File: src/rtl/pipe_hazard_ctrl.sv
// Stall/flush sequencer for the 5-stage pipeline: operand-demand vs producer-
// supply hazard detection, mult/div occupancy tracking, and an exception/ERET
// redirect FSM that clears the FD/DE/ExMem registers and steers the PC.
module pipe_hazard_ctrl #(
  parameter int unsigned MULT_LAT = 5,
  parameter int unsigned DIV_LAT  = 10,
  parameter logic [31:0] HANDLER  = 32'h0000_4180
) (
  input  logic        clk,
  input  logic        reset,
  input  logic [4:0]  grfRa1_D,
  input  logic [4:0]  grfRa2_D,
  input  logic        ifReGrf1_D,
  input  logic        ifReGrf2_D,
  input  logic [4:0]  tUseRs_D,
  input  logic [4:0]  tUseRt_D,
  input  logic [4:0]  grfWa_Ex,
  input  logic [4:0]  grfWa_Mem,
  input  logic        ifWrGrf_Ex,
  input  logic        ifWrGrf_Mem,
  input  logic [4:0]  tNew_Ex,
  input  logic [4:0]  tNew_Mem,
  input  logic        mdUse_D,
  input  logic        mdStart_Ex,
  input  logic        mdIsDiv_Ex,
  input  logic        excReq_Mem,
  input  logic        eret_Mem,
  input  logic [31:0] epc,
  output logic        stall_F,
  output logic        stall_D,
  output logic        flush_D,
  output logic        flush_Ex,
  output logic        flush_Mem,
  output logic        redirect,
  output logic [31:0] redirectPc,
  output logic        mdBusy
);

  localparam int unsigned MAXLAT = (DIV_LAT > MULT_LAT) ? DIV_LAT : MULT_LAT;
  localparam int unsigned CW     = $clog2(MAXLAT + 1);

  typedef enum logic [0:0] {RUN, REDIR} state_t;

  state_t        state_q, state_d;
  logic [CW-1:0] mdCnt_q, mdCnt_d;

  logic stallRs, stallRt, stallMd, stall;
  logic kill, mdStartEff, mdBusyInt;

  // Hazard detection, kill decode and md occupancy.
  always_comb begin
    stallRs = ifReGrf1_D && (grfRa1_D != 5'd0) &&
              ((ifWrGrf_Ex  && (grfWa_Ex  == grfRa1_D) && (tNew_Ex  > tUseRs_D)) ||
               (ifWrGrf_Mem && (grfWa_Mem == grfRa1_D) && (tNew_Mem > tUseRs_D)));
    stallRt = ifReGrf2_D && (grfRa2_D != 5'd0) &&
              ((ifWrGrf_Ex  && (grfWa_Ex  == grfRa2_D) && (tNew_Ex  > tUseRt_D)) ||
               (ifWrGrf_Mem && (grfWa_Mem == grfRa2_D) && (tNew_Mem > tUseRt_D)));
    kill       = (state_q == RUN) && (excReq_Mem || eret_Mem);
    mdStartEff = mdStart_Ex && !kill;
    mdBusyInt  = (mdCnt_q != '0) || mdStartEff;
    stallMd    = mdUse_D && mdBusyInt;
    stall      = stallRs || stallRt || stallMd;
  end

  // Output generation: kill overrides stall; everything is held low in reset.
  always_comb begin
    stall_F    = 1'b0;
    stall_D    = 1'b0;
    flush_D    = 1'b0;
    flush_Ex   = 1'b0;
    flush_Mem  = 1'b0;
    redirect   = 1'b0;
    redirectPc = '0;
    mdBusy     = 1'b0;
    if (!reset) begin
      mdBusy = mdBusyInt;
      if (kill) begin
        flush_D    = 1'b1;
        flush_Ex   = 1'b1;
        flush_Mem  = 1'b1;
        redirect   = 1'b1;
        redirectPc = excReq_Mem ? HANDLER : epc;
      end else if (stall) begin
        stall_F  = 1'b1;
        stall_D  = 1'b1;
        flush_Ex = 1'b1;
      end
    end
  end

  // Next-state for the redirect FSM and the md busy counter.
  always_comb begin
    state_d = state_q;
    case (state_q)
      RUN:     if (kill) state_d = REDIR;
      REDIR:   state_d = RUN;
      default: state_d = RUN;
    endcase

    mdCnt_d = mdCnt_q;
    if (mdStartEff)
      mdCnt_d = mdIsDiv_Ex ? CW'(DIV_LAT) : CW'(MULT_LAT);
    else if (mdCnt_q != '0)
      mdCnt_d = mdCnt_q - CW'(1);
  end

  // State and counter registers with synchronous reset.
  always_ff @(posedge clk) begin
    if (reset) begin
      state_q <= RUN;
      mdCnt_q <= '0;
    end else begin
      state_q <= state_d;
      mdCnt_q <= mdCnt_d;
    end
  end

endmodule

File: config.mk
export PLATFORM = ihp-sg13g2
export DESIGN_NAME = pipe_hazard_ctrl
export DESIGN_NICKNAME = d
export VERILOG_FILES = /design/src/rtl/pipe_hazard_ctrl.sv
export SDC_FILE = /design/constraint.sdc
export NUM_CORES = 1
export LEC_CHECK = 0
export ABC_AREA = 1
export BUFFER_PORTS_ARGS = -buffer_cell sg13g2_buf_4
export CAP_MARGIN = 10
export CORE_UTILIZATION = 45
export DETAILED_ROUTE_END_ITERATION = 6
export GPL_ROUTABILITY_DRIVEN = 0
export PLACE_DENSITY = 0.89
export SETUP_SLACK_MARGIN = 0.1
export SKIP_LAST_GASP = 1
export SLEW_MARGIN = 20
export SYNTH_ARGS = -nofsm -noshare
export SYNTH_HDL_FRONTEND = slang
export SYNTH_SLANG_ARGS = --single-unit
File: constraint.sdc
create_clock -name clk -period 1.79 [get_ports clk]
set_input_delay 0.0895 -clock clk [delete_from_list [all_inputs] [get_ports clk]]
set_output_delay 0.0895 -clock clk [all_outputs]
set_load 0.02 [all_outputs]
* After elaboration in Yosys (flattened, before gate mapping)
Index checks and enable logic that the tools add are counted.
** Storage, ports and cells
- Flip-flop bits (word level) :: 5
- Logic and storage cells :: 53
- Output and inout port bits :: 39
** Operators by class
- Bitwise logic cells :: 1
- Reduce and logical (&&, ||, !) cells :: 26
- Eq/ne operators :: 4
- Mux-type cells :: 15
- Add/subtract/negate cells :: 1
- Order comparisons :: 4
** Operator list (count)
- $mux 32 :: 3
- $eq 5x5->1 :: 4
- $gt 5x5->1 :: 4
- $logic_and 1x1->1 :: 15
- $mux 4 :: 3
- $reduce_bool 5->1 :: 2
- $mux 1 :: 8
- $logic_or 1x1->1 :: 6
- $reduce_bool 4->1 :: 1
- $sub 4x1->4 const B :: 1
- $pmux 1 s2 :: 1
- $reduce_bool 2->1 :: 1
- $logic_not 1->1 :: 1
- $not 1->1 :: 1

* Longest topological paths before layout
Gate-level depths: netlist (run 1).
- Word-level depth :: 10
- Gate-level depth with buffers :: 13

* Least setup slack after synthesis (run 1)
Ideal clock, no wire load.
- Path kind :: register to output
- From :: register state_q
- To :: output stall_F
- Cell stages (with the launch flop) :: 11
- Slack :: 0.698 ns
- Arrival time :: 1.002 ns
- Buffers on the path :: 1
- Path through :: dfrbpq_1 a21oi_2 inv_4 nand2_2 and3_2 nor2b_2 inv_1 nand2_1 nor2_1 nor3_1 buf_1
** On the way
- Word-level cells in the longest chain between the ends :: 10
** RTL lines
- start, declared :: RTL line 44 : state_t state_q, state_d;
- start signal, assigned :: RTL line 113 : state_q <= state_d;
- $not 1->1 (*)
- $logic_and 1x1->1 (*) :: RTL line 58 : kill = (state_q == RUN) && (excReq_Mem || eret_Mem);
- $logic_not 1->1 :: RTL line 59 : mdStartEff = mdStart_Ex && !kill;
- $logic_and 1x1->1 :: RTL line 59
- $logic_or 1x1->1 :: RTL line 60 : mdBusyInt = (mdCnt_q != '0) || mdStartEff;
- $logic_and 1x1->1 :: RTL line 61 : stallMd = mdUse_D && mdBusyInt;
- $logic_or 1x1->1 :: RTL line 62 : stall = stallRs || stallRt || stallMd;
- $mux 1
- $mux 1 (*) (2 in series)
- end, declared :: RTL line 29 : output logic stall_F,
Every way passes the cells marked *; elsewhere a longest branch is shown, timed or not.

* Worst setup path in the final report (run 1)
- From :: register state_q
- To :: output redirectPc[2]
** On the way
- Word-level cells in the longest chain between the ends :: 4
** RTL lines
- $not 1->1
- $logic_and 1x1->1 :: RTL line 58
- $mux 32 :: RTL line 77 : if (kill) begin
- $mux 32 :: RTL line 75 : if (!reset) begin
- end, declared :: RTL line 35 : output logic [31:0] redirectPc,
Every way passes these cells.

==> out/results.ini, run 1 <==
[detailed_routing]
routed-wl-metal3_mm = 2.72
drtAntennaViolNets = 0
wl_per_cell_um = 23.4
avgViaCountPerCell = 4.99
dr_total_vias = 1788
wl_metal2_mm = 5.33
firstDrtPassIters = 4
drt-initial-drc-count = 121
wirelength_mm = 8.37
metal4_wirelength_um = 314
drc_errors = 0

[power]
vdd_drop_max_v = 0.000558
p_leak_nw = 74.8
total_power_mw = 0.660
power.density_nw_per_um2 = 167

[setup_path]
cp.arrival_ns = 1.14
crit_required_ns = 1.70
crit_path_max_fanout = 8
crit_path_start = state_q$_SDFF_PP0_
path_class = reg -> out
r2r-start = state_q$_SDFF_PP0_
start_kind = flop
end_kind = primary output

[final_layout]
syn_to_final_growth_pct = 82.5
final_layout_size_suffix_gt1_frac = 0.419
nFillCells = 166
nets = 442
num_antenna_cells = 0

[sta]
fmax_mhz = 812
fin_crit_sh = 0.688
drv_fanout = 0
rsz0062_at_grt = no
finalHoldViolCount = 0
setup_viol = 0
worst_slew_pin_slew_ns = 0.212
slew-limit-headroom = 0.915
drv_slew = 0
whs_ns = 0.0923
finClkSkew_ns = 0.00276
fin_crit_ns = 1.23
layout_setup_ws_ns = 0.558
setup_tns_ns = 0

[clocking]
cts_buffers = 3
cts_hold_buf = 0
clk_pin_slew_worst_paths_ns = 0.04
postCtsSetupBuffers = 0
cts_resized = 0
clockRootBuffer = buf_2
insertion_delay_ns = 0.15
clockBufferDepth = 2
clock_sinks = 5
htree_levels = 1
tritoncts = built

[synth]
ys_types = 29
ys_top_cells_by_count = 48 x nand2_1, 36 x nor2b_1, 34 x nor2_1
synthFlopType = dfrbpq_1
synth_seq_cells = 5
yosysSeqAreaShare = 0.113
yosysWarningCount = 1
synth_area_leader_cell = nand2_1
synth_top_area_share = 0.161
synth_most_common_cell = nand2_1
synth_cells = 232
synth.avg_cell_area_um2 = 9.31
synth_area_um2 = 2160
synth_area_leaders = nand2_1 16%, nor2b_1 15%, nor2_1 11%

[global_routing]
grt_pass1_vias = 1814
grt_remaining_overflow = 0
grt_util_all_layers = 0.103
antenna_found_initial = 0
grt_first_pass_wirelength_mm = 12.4
grt_max_degree = 9

[worst_hold_path]
worstHoldPathType = in -> reg
hp-start = reset

[floorplan]
start_util = 0.490
die_x_um = 104
core-area_um2 = 4410
die_y_um = 104
pin_count = 122
tap_cells = 0
dieArea_um2 = 10900
num_rows = 17

[run]
cap_violations = 0

[status]
status = complete, no violations

[placed_design]
dp_hpwl_mm = 7.66
io_buffers = 121
pre_cts_ws_ns = 0.651

[cells by family (layout without fill, tap and decap cells)]
kind of cell / count (synthesis) / in the layout / synth area share
other: 1 / 5 / 0.00336
DFF: 5 / 5 / 0.113
and+or+nand+nor: 143 / 143 / 0.551
AOI/OAI and AO/OA: 26 / 26 / 0.123
buffers and inverters: 49 / 171 / 0.155
xor gates and xnor gates: 8 / 8 / 0.0538
[final cells by class]
type	count	area (um^2)	share of cell area
repair buffers	124	1780	0.451
multi-input cells	177	1570	0.399
inverters	43	276	0.0700
flip-flops and latches	5	245	0.0622
tie cells	5	36.3	0.00921
clock buffers	3	27.2	0.00691
clock inverters	1	5.44	0.00138
[per-stage QoR]
step / cells / instance area [um^2] / utilization
6_report: 358 / 3940 / 0.893
5_1_grt: 358 / 3940 / 0.893
4_1_cts: 358 / 3940 / 0.893
3_5_place_dp: 354 / 3910 / 0.886
3_3_place_gp: 354 / 3910 / 0.886
2_1_floorplan: 236 / 2190 / -
[power breakdown]
part           internal, mW  switching [mW]  total [mW]
Combinational         0.218           0.177       0.395
Sequential            0.185          0.0130       0.198
Clock                0.0346          0.0327      0.0674
[layer usage]
metal | share of wire | global-route usage
Metal4 | 0.038 | 0.00583
Metal3 | 0.33 | 0.123
Metal5 | 0 | 0
Metal2 | 0.64 | 0.310
[layout by cell type, fill, tap and decap left out, types with 2 or more instances in the layout]
| master | n |
|---|---|
| a21oi_1 | 8 |
| a21oi_2 | 2 |
| a22oi_1 | 9 |
| buf_1 | 3 |
| buf_2 | 3 |
| buf_4 | 121 |
| dfrbpq_1 | 5 |
| inv_1 | 31 |
| inv_2 | 10 |
| inv_4 | 2 |
| nand2_1 | 48 |
| nand2_2 | 5 |
| nand3_1 | 3 |
| nor2_1 | 34 |
| nor2_2 | 2 |
| nor2b_1 | 36 |
| nor3_1 | 6 |
| nor3_2 | 2 |
| nor4_1 | 2 |
| o21ai_1 | 6 |
| tiehi | 5 |
| xnor2_1 | 4 |
| xor2_1 | 4 |
[final timing paths]
kind,endpoint,slack [ns],cells after the start
max,redirectPc[2],0.56,7
max reg2reg,mdCnt_q[1]$_SDFFE_PP0P_,0.91,7
min reg2reg,mdCnt_q[3]$_SDFFE_PP0P_,0.31,2
min,mdCnt_q[3]$_SDFFE_PP0P_,0.09,2
[state kept, by name (all words and copies together) (netlist names)]
name / count
mdCnt_q: 4
state_q: 1
[worst max-delay path: stages, from the launching register on]
cell,delay (ns)
dfrbpq_1,0.18
a21oi_2,0.10
inv_4,0.05
nor2_2,0.12
nand2_2,0.14
buf_1,0.17
nor2b_1,0.11
buf_4,0.14
No activity file was read; power rests on OpenSTA's default activity.
==> inputs of run 2 (changes only) <==
- CORE_ASPECT_RATIO: unset -> 1.25
- CORE_UTILIZATION: 45 -> 37
- PLACE_DENSITY: 0.89 -> 0.78
- clock period: 1.79 -> 1 ns (I/O delays scaled with it)
==> run 2 against run 1 <==
Against the previous run: the run now ends with setup timing unresolved; first-iteration DRC count grew 1.7%; die area grew 14%; clock skew shrank 0.0021 ns; worst hold slack lost 0.036 ns; largest cell class unchanged; largest power group unchanged.
==> out/results.ini, run 2 (synthesized netlist as in run 1, its figures left out) <==
[worst_hold_path]
worstHoldPathType = in -> reg
hold_depth = 2

[sta]
fmax_mhz = 922
drv_slew = 0
finClkSkew_ns = 0.000622
fin_crit_sh = 1.08
slew-limit-headroom = 0.934
worst_slew_pin_slew_ns = 0.165
layout_setup_ws_ns = -0.0847
finalHoldViolCount = 0
setup_viol = 34
setup_tns_ns = -1.30
fin_crit_ns = 1.08
rsz0062_at_grt = yes
drv_fanout = 0

[final_layout]
final_cells = 370
postLayoutCoreUtil = 0.803
largest_reg_flops = 4
layout_common_cells = 101 x buf_4, 43 x nand2_1, 33 x nor2_1, 29 x buf_8, 28 x nor2b_2
final_area_um2 = 4520
nets = 454
final_layout_size_suffix_gt1_frac = 0.541
num_antenna_cells = 0
layout_commonest_cell = buf_4
syn_to_final_growth_pct = 109
reg_top3 = mdCnt_q: 4 flops, state_q: 1 flops
top_register = mdCnt_q
nFillCells = 253

[placed_design]
pre_cts_ws_ns = 0.0129
io_buffers = 121
placed_area_um2 = 3940
place_inst = 357
dp_hpwl_mm = 7.00

[clocking]
cts_buffers = 3
clockRootBuffer = buf_4
insertion_delay_ns = 0.16
clk_pin_slew_worst_paths_ns = 0.03
tritoncts = built
htree_levels = 1
clockBufferDepth = 2
clock_sinks = 5
cts_hold_buf = 0

[global_routing]
antenna_found_initial = 0
grt_remaining_overflow = 0
grt_max_degree = 9
metal3_usage = 0.117
grt_use_metal2 = 0.251
grt_first_pass_wirelength_mm = 11.8
grt.busiest_layer = Metal2
grt_pass1_vias = 1770
grt_util_all_layers = 0.0871
grt_util_metal4 = 0.00162

[status]
violations = setup timing
status = finished, violations left

[setup_path]
cp.arrival_ns = 1.03
path_class = reg -> out
start_kind = flop
cpMaxStageDelayCell = dfrbpq_1
end_kind = primary output
crit_buf_inv = 3
crit_family = simple AND/OR/NAND/NOR gates
critPathMaxStageDelay_ns = 0.18
crit_path_max_fanout = 8
crit_required_ns = 0.95
crit_cells = 7
path_cells = a21oi_2 -> inv_4 -> nor2_2 -> nand2_2 -> buf_8 -> nor2b_1 -> buf_4
r2r_cells = 9

[detailed_routing]
drt-initial-drc-count = 123
drc_errors = 0
wl_per_cell_um = 24.3
avgViaCountPerCell = 5.08
drtAntennaViolNets = 0
firstDrtPassIters = 4
dr_total_vias = 1879
wirelength_mm = 8.98

[floorplan]
num_rows = 22
tap_cells = 0
die_y_um = 120
pin_count = 122
dieArea_um2 = 12400
start_util = 0.384
die_x_um = 103
core-area_um2 = 5630

[power]
combPwrFrac = 0.626
vdd_drop_max_v = 0.00308
sw_frac_of_total = 0.321
p_leak_nw = 124
power.density_nw_per_um2 = 308
switching_power_mw = 0.448
intPower_mw = 0.945
clkPwrFrac = 0.120
seqPwrFrac = 0.253

[run]
cap_violations = 0

-- run 2: power by group through the flow --
stage / combinational, mW / sequential [mW] / clock [mW]
2_1_floorplan: 0.353 / 0.350 / 0
3_3_place_gp: 0.689 / 0.355 / 0
3_5_place_dp: 0.693 / 0.355 / 0
4_1_cts: 0.762 / 0.353 / 0.171
5_1_grt: 0.934 / 0.358 / 0.183
6_report: 0.872 / 0.353 / 0.167
-- run 2: per-layer routing --
| layer | wire length (um) | share of wire |
|---|---|---|
| Metal5 | 0 | 0 |
| Metal2 | 5690 | 0.63 |
| Metal3 | 3060 | 0.34 |
| Metal4 | 233 | 0.026 |
-- run 2: final cells by class --
type	instances	area, um^2	share of cell area
Timing Repair Buffer	136	2180	0.481
Multi-Input combinational cell	177	1720	0.381
Inverter	43	292	0.0646
Sequential cell	5	245	0.0542
Clock buffer	3	43.5	0.00963
Tie cell	5	36.3	0.00803
Clock inverter	1	5.44	0.00120
-- run 2: worst paths after layout --
kind | start | end | slack (ns)
min | reset | mdCnt_q[3]$_SDFFE_PP0P_ | 0.06
max | state_q$_SDFF_PP0_ | redirectPc[27] | -0.08
max reg2reg | state_q$_SDFF_PP0_ | mdCnt_q[1]$_SDFFE_PP0P_ | 0.05
min reg2reg | mdCnt_q[3]$_SDFFE_PP0P_ | mdCnt_q[3]$_SDFFE_PP0P_ | 0.30
-- run 2: timing repair --
item,in CTS,in global routing
pin swaps,4,4
setup buffers,7,2
setup endpoints to repair,34,42
resized for setup,26,56
-- run 2: worst reg2reg max path, delay by kind of cell (launching register included) --
family | cells | stage delay, ns
buffers and inverters | 4 | 0.27
AO/OA/AOI/OAI | 3 | 0.26
flip-flops | 1 | 0.18
AND/OR/NAND/NOR | 2 | 0.12
-- run 2: stage by stage --
step / power [mW] / hold slack [ns]
2_1_floorplan: 0.703 / 0.103
3_5_place_dp: 1.05 / 0.215
6_report: 1.39 / 0.0561
4_1_cts: 1.29 / 0.0489
5_1_grt: 1.47 / 0.0626
3_3_place_gp: 1.04 / 0.215
==> inputs of run 3 (changes only) <==
- CELL_PAD_IN_SITES_DETAIL_PLACEMENT: unset -> 1
- CELL_PAD_IN_SITES_GLOBAL_PLACEMENT: unset -> 2
- CORE_UTILIZATION: 37 -> 17
- PLACE_DENSITY: 0.78 -> unset
- PLACE_DENSITY_LB_ADDON: unset -> 0.1
==> run 3 against run 2 <==
Against the previous run: the flow still finishes with violations (setup timing); sequential power about the same; setup slack got worse by 0.021 ns; sequential cell count unchanged; total power increased by 2.5%; count of clock-buffer cells in the layout unchanged; sequential share of layout area decreased by 0.26 points; wire length increased by 8.4%; largest power group unchanged.
==> out/results.ini, run 3 (synthesized netlist as in run 1, its figures left out) <==
[status]
status = finished, violations left
violations = setup timing

[global_routing]
grt_first_pass_wirelength_mm = 14.7
grt_pass1_vias = 2046
grt_max_degree = 9
grt_util_all_layers = 0.0608
antenna_found_initial = 0
grt_remaining_overflow = 0

[sta]
setup_viol = 39
slew-limit-headroom = 0.907
worst_slew_pin_slew_ns = 0.233
fin_crit_ns = 1.11
finClkSkew_ns = 0.00237
whs_ns = 0.0606
layout_setup_ws_ns = -0.106
rsz0062_at_grt = yes
fmax_mhz = 904
drv_slew = 0
finalHoldViolCount = 0
fin_crit_sh = 1.11
drv_fanout = 0

[final_layout]
layout_common_cells = 96 x buf_4, 45 x nand2_1, 34 x buf_8, 33 x nor2_1, 30 x nor2b_2
reg_top3 = mdCnt_q: 4 flops, state_q: 1 flops
layout_commonest_cell = buf_4
syn_to_final_growth_pct = 121
postLayoutCoreUtil = 0.394
num_antenna_cells = 0
nets = 470
final_layout_size_suffix_gt1_frac = 0.531
largest_reg_flops = 4
top_register = mdCnt_q

[placed_design]
dp_hpwl_mm = 8.45
io_buffers = 121
pre_cts_ws_ns = 0.0107

[detailed_routing]
wirelength_mm = 9.73
avgViaCountPerCell = 4.59
drt-initial-drc-count = 62
dr_total_vias = 1772
drtAntennaViolNets = 0
wl_per_cell_um = 25.2
firstDrtPassIters = 4
drc_errors = 0

[power]
vdd_drop_max_v = 0.00388
p_leak_nw = 477
power.density_nw_per_um2 = 299
total_power_mw = 1.43

[setup_path]
cp.arrival_ns = 1.06
crit_required_ns = 0.95
crit_path_max_fanout = 2
path_class = reg -> out
end_kind = primary output
endpoint = stall_D
reg2reg_slack_ns = 0.04
rr_endpoint = mdCnt_q[1]$_SDFFE_PP0P_
start_kind = flop
r2r-start = state_q$_SDFF_PP0_
crit_path_start = state_q$_SDFF_PP0_
r2r_cells = 8

[floorplan]
die_x_um = 136
pin_count = 122
core-area_um2 = 12100
die_y_um = 161
tap_cells = 0
dieArea_um2 = 21900
num_rows = 32
start_util = 0.178

[worst_hold_path]
hp-start = reset
worstHoldPathType = in -> reg
hold_depth = 2

[run]
cap_violations = 0

[clocking]
insertion_delay_ns = 0.16
clockBufferDepth = 2
tritoncts = built
clk_pin_slew_worst_paths_ns = 0.03
cts_buffers = 3
clockRootBuffer = buf_4
clock_sinks = 5
htree_levels = 1

## run 3: cell types whose count changed in the layout (fill, tap and decap cells not counted), sizes merged
cell | previous run | this run
buf | 139 | 155
## run 3: metrics by stage
stage                     std cells  TNS (ns)  cell area (um^2)
after floorplan                 236         0              2200
after global placement          363         0              4000
final                           386     -2.43              4780
after global routing            386     -5.54              4780
after detailed placement        363         0              4000
after CTS                       385    -0.951              4650
## run 3: timing repair
| action | in CTS | in global routing |
|---|---|---|
| hold buffers | 0 | 0 |
| setup endpoints to repair | 35 | 43 |
| setup buffers | 18 | 1 |
| pin swaps | 2 | 2 |
| gates resized for setup | 66 | 25 |
| endpoints found under the hold margin | 0 | 0 |
## run 3: critical path, cell delays in order, from the launching register on
cell and delay [ns]:
dfrbpq_2 0.19, a21oi_2 0.05, buf_1 0.08, buf_2 0.07, buf_1 0.06, buf_1 0.06, buf_1 0.06, buf_2 0.07
nor3_2 0.11, buf_4 0.13
## run 3: cell type report
type / count / area [um^2]
Sequential cell: 5 / 247
Fill cell: 918 / 7350
Inverter: 43 / 283
Clock inverter: 1 / 5.44
Timing Repair Buffer: 152 / 2460
Clock buffer: 3 / 43.5
Multi-Input combinational cell: 177 / 1710
Tie cell: 5 / 36.3
## run 3: how the worst min path moves through the flow
stage | to | slack, ns
2_1_floorplan | mdCnt_q[3]$_SDFFE_PP0P_ | 0.10
3_3_place_gp | mdCnt_q[3]$_SDFFE_PP0P_ | 0.22
3_5_place_dp | mdCnt_q[3]$_SDFFE_PP0P_ | 0.22
4_1_cts | mdCnt_q[3]$_SDFFE_PP0P_ | 0.06
5_1_grt | mdCnt_q[3]$_SDFFE_PP0P_ | 0.06
6_report | mdCnt_q[3]$_SDFFE_PP0P_ | 0.06
## run 3: per-layer routing
layer	track usage	up-vias	wire, um
Metal5	0	-	0
Metal4	0.00103	0	63
Metal3	0.0876	9	3780
Metal2	0.162	747	5890
Metal1	-	1016	-
## run 3: where the power goes
part           internal (mW)  total (mW)  switching [mW]
logic                  0.531       0.903           0.372
clock network          0.112       0.171          0.0582
registers              0.333       0.354          0.0212
total                  0.976        1.43           0.451
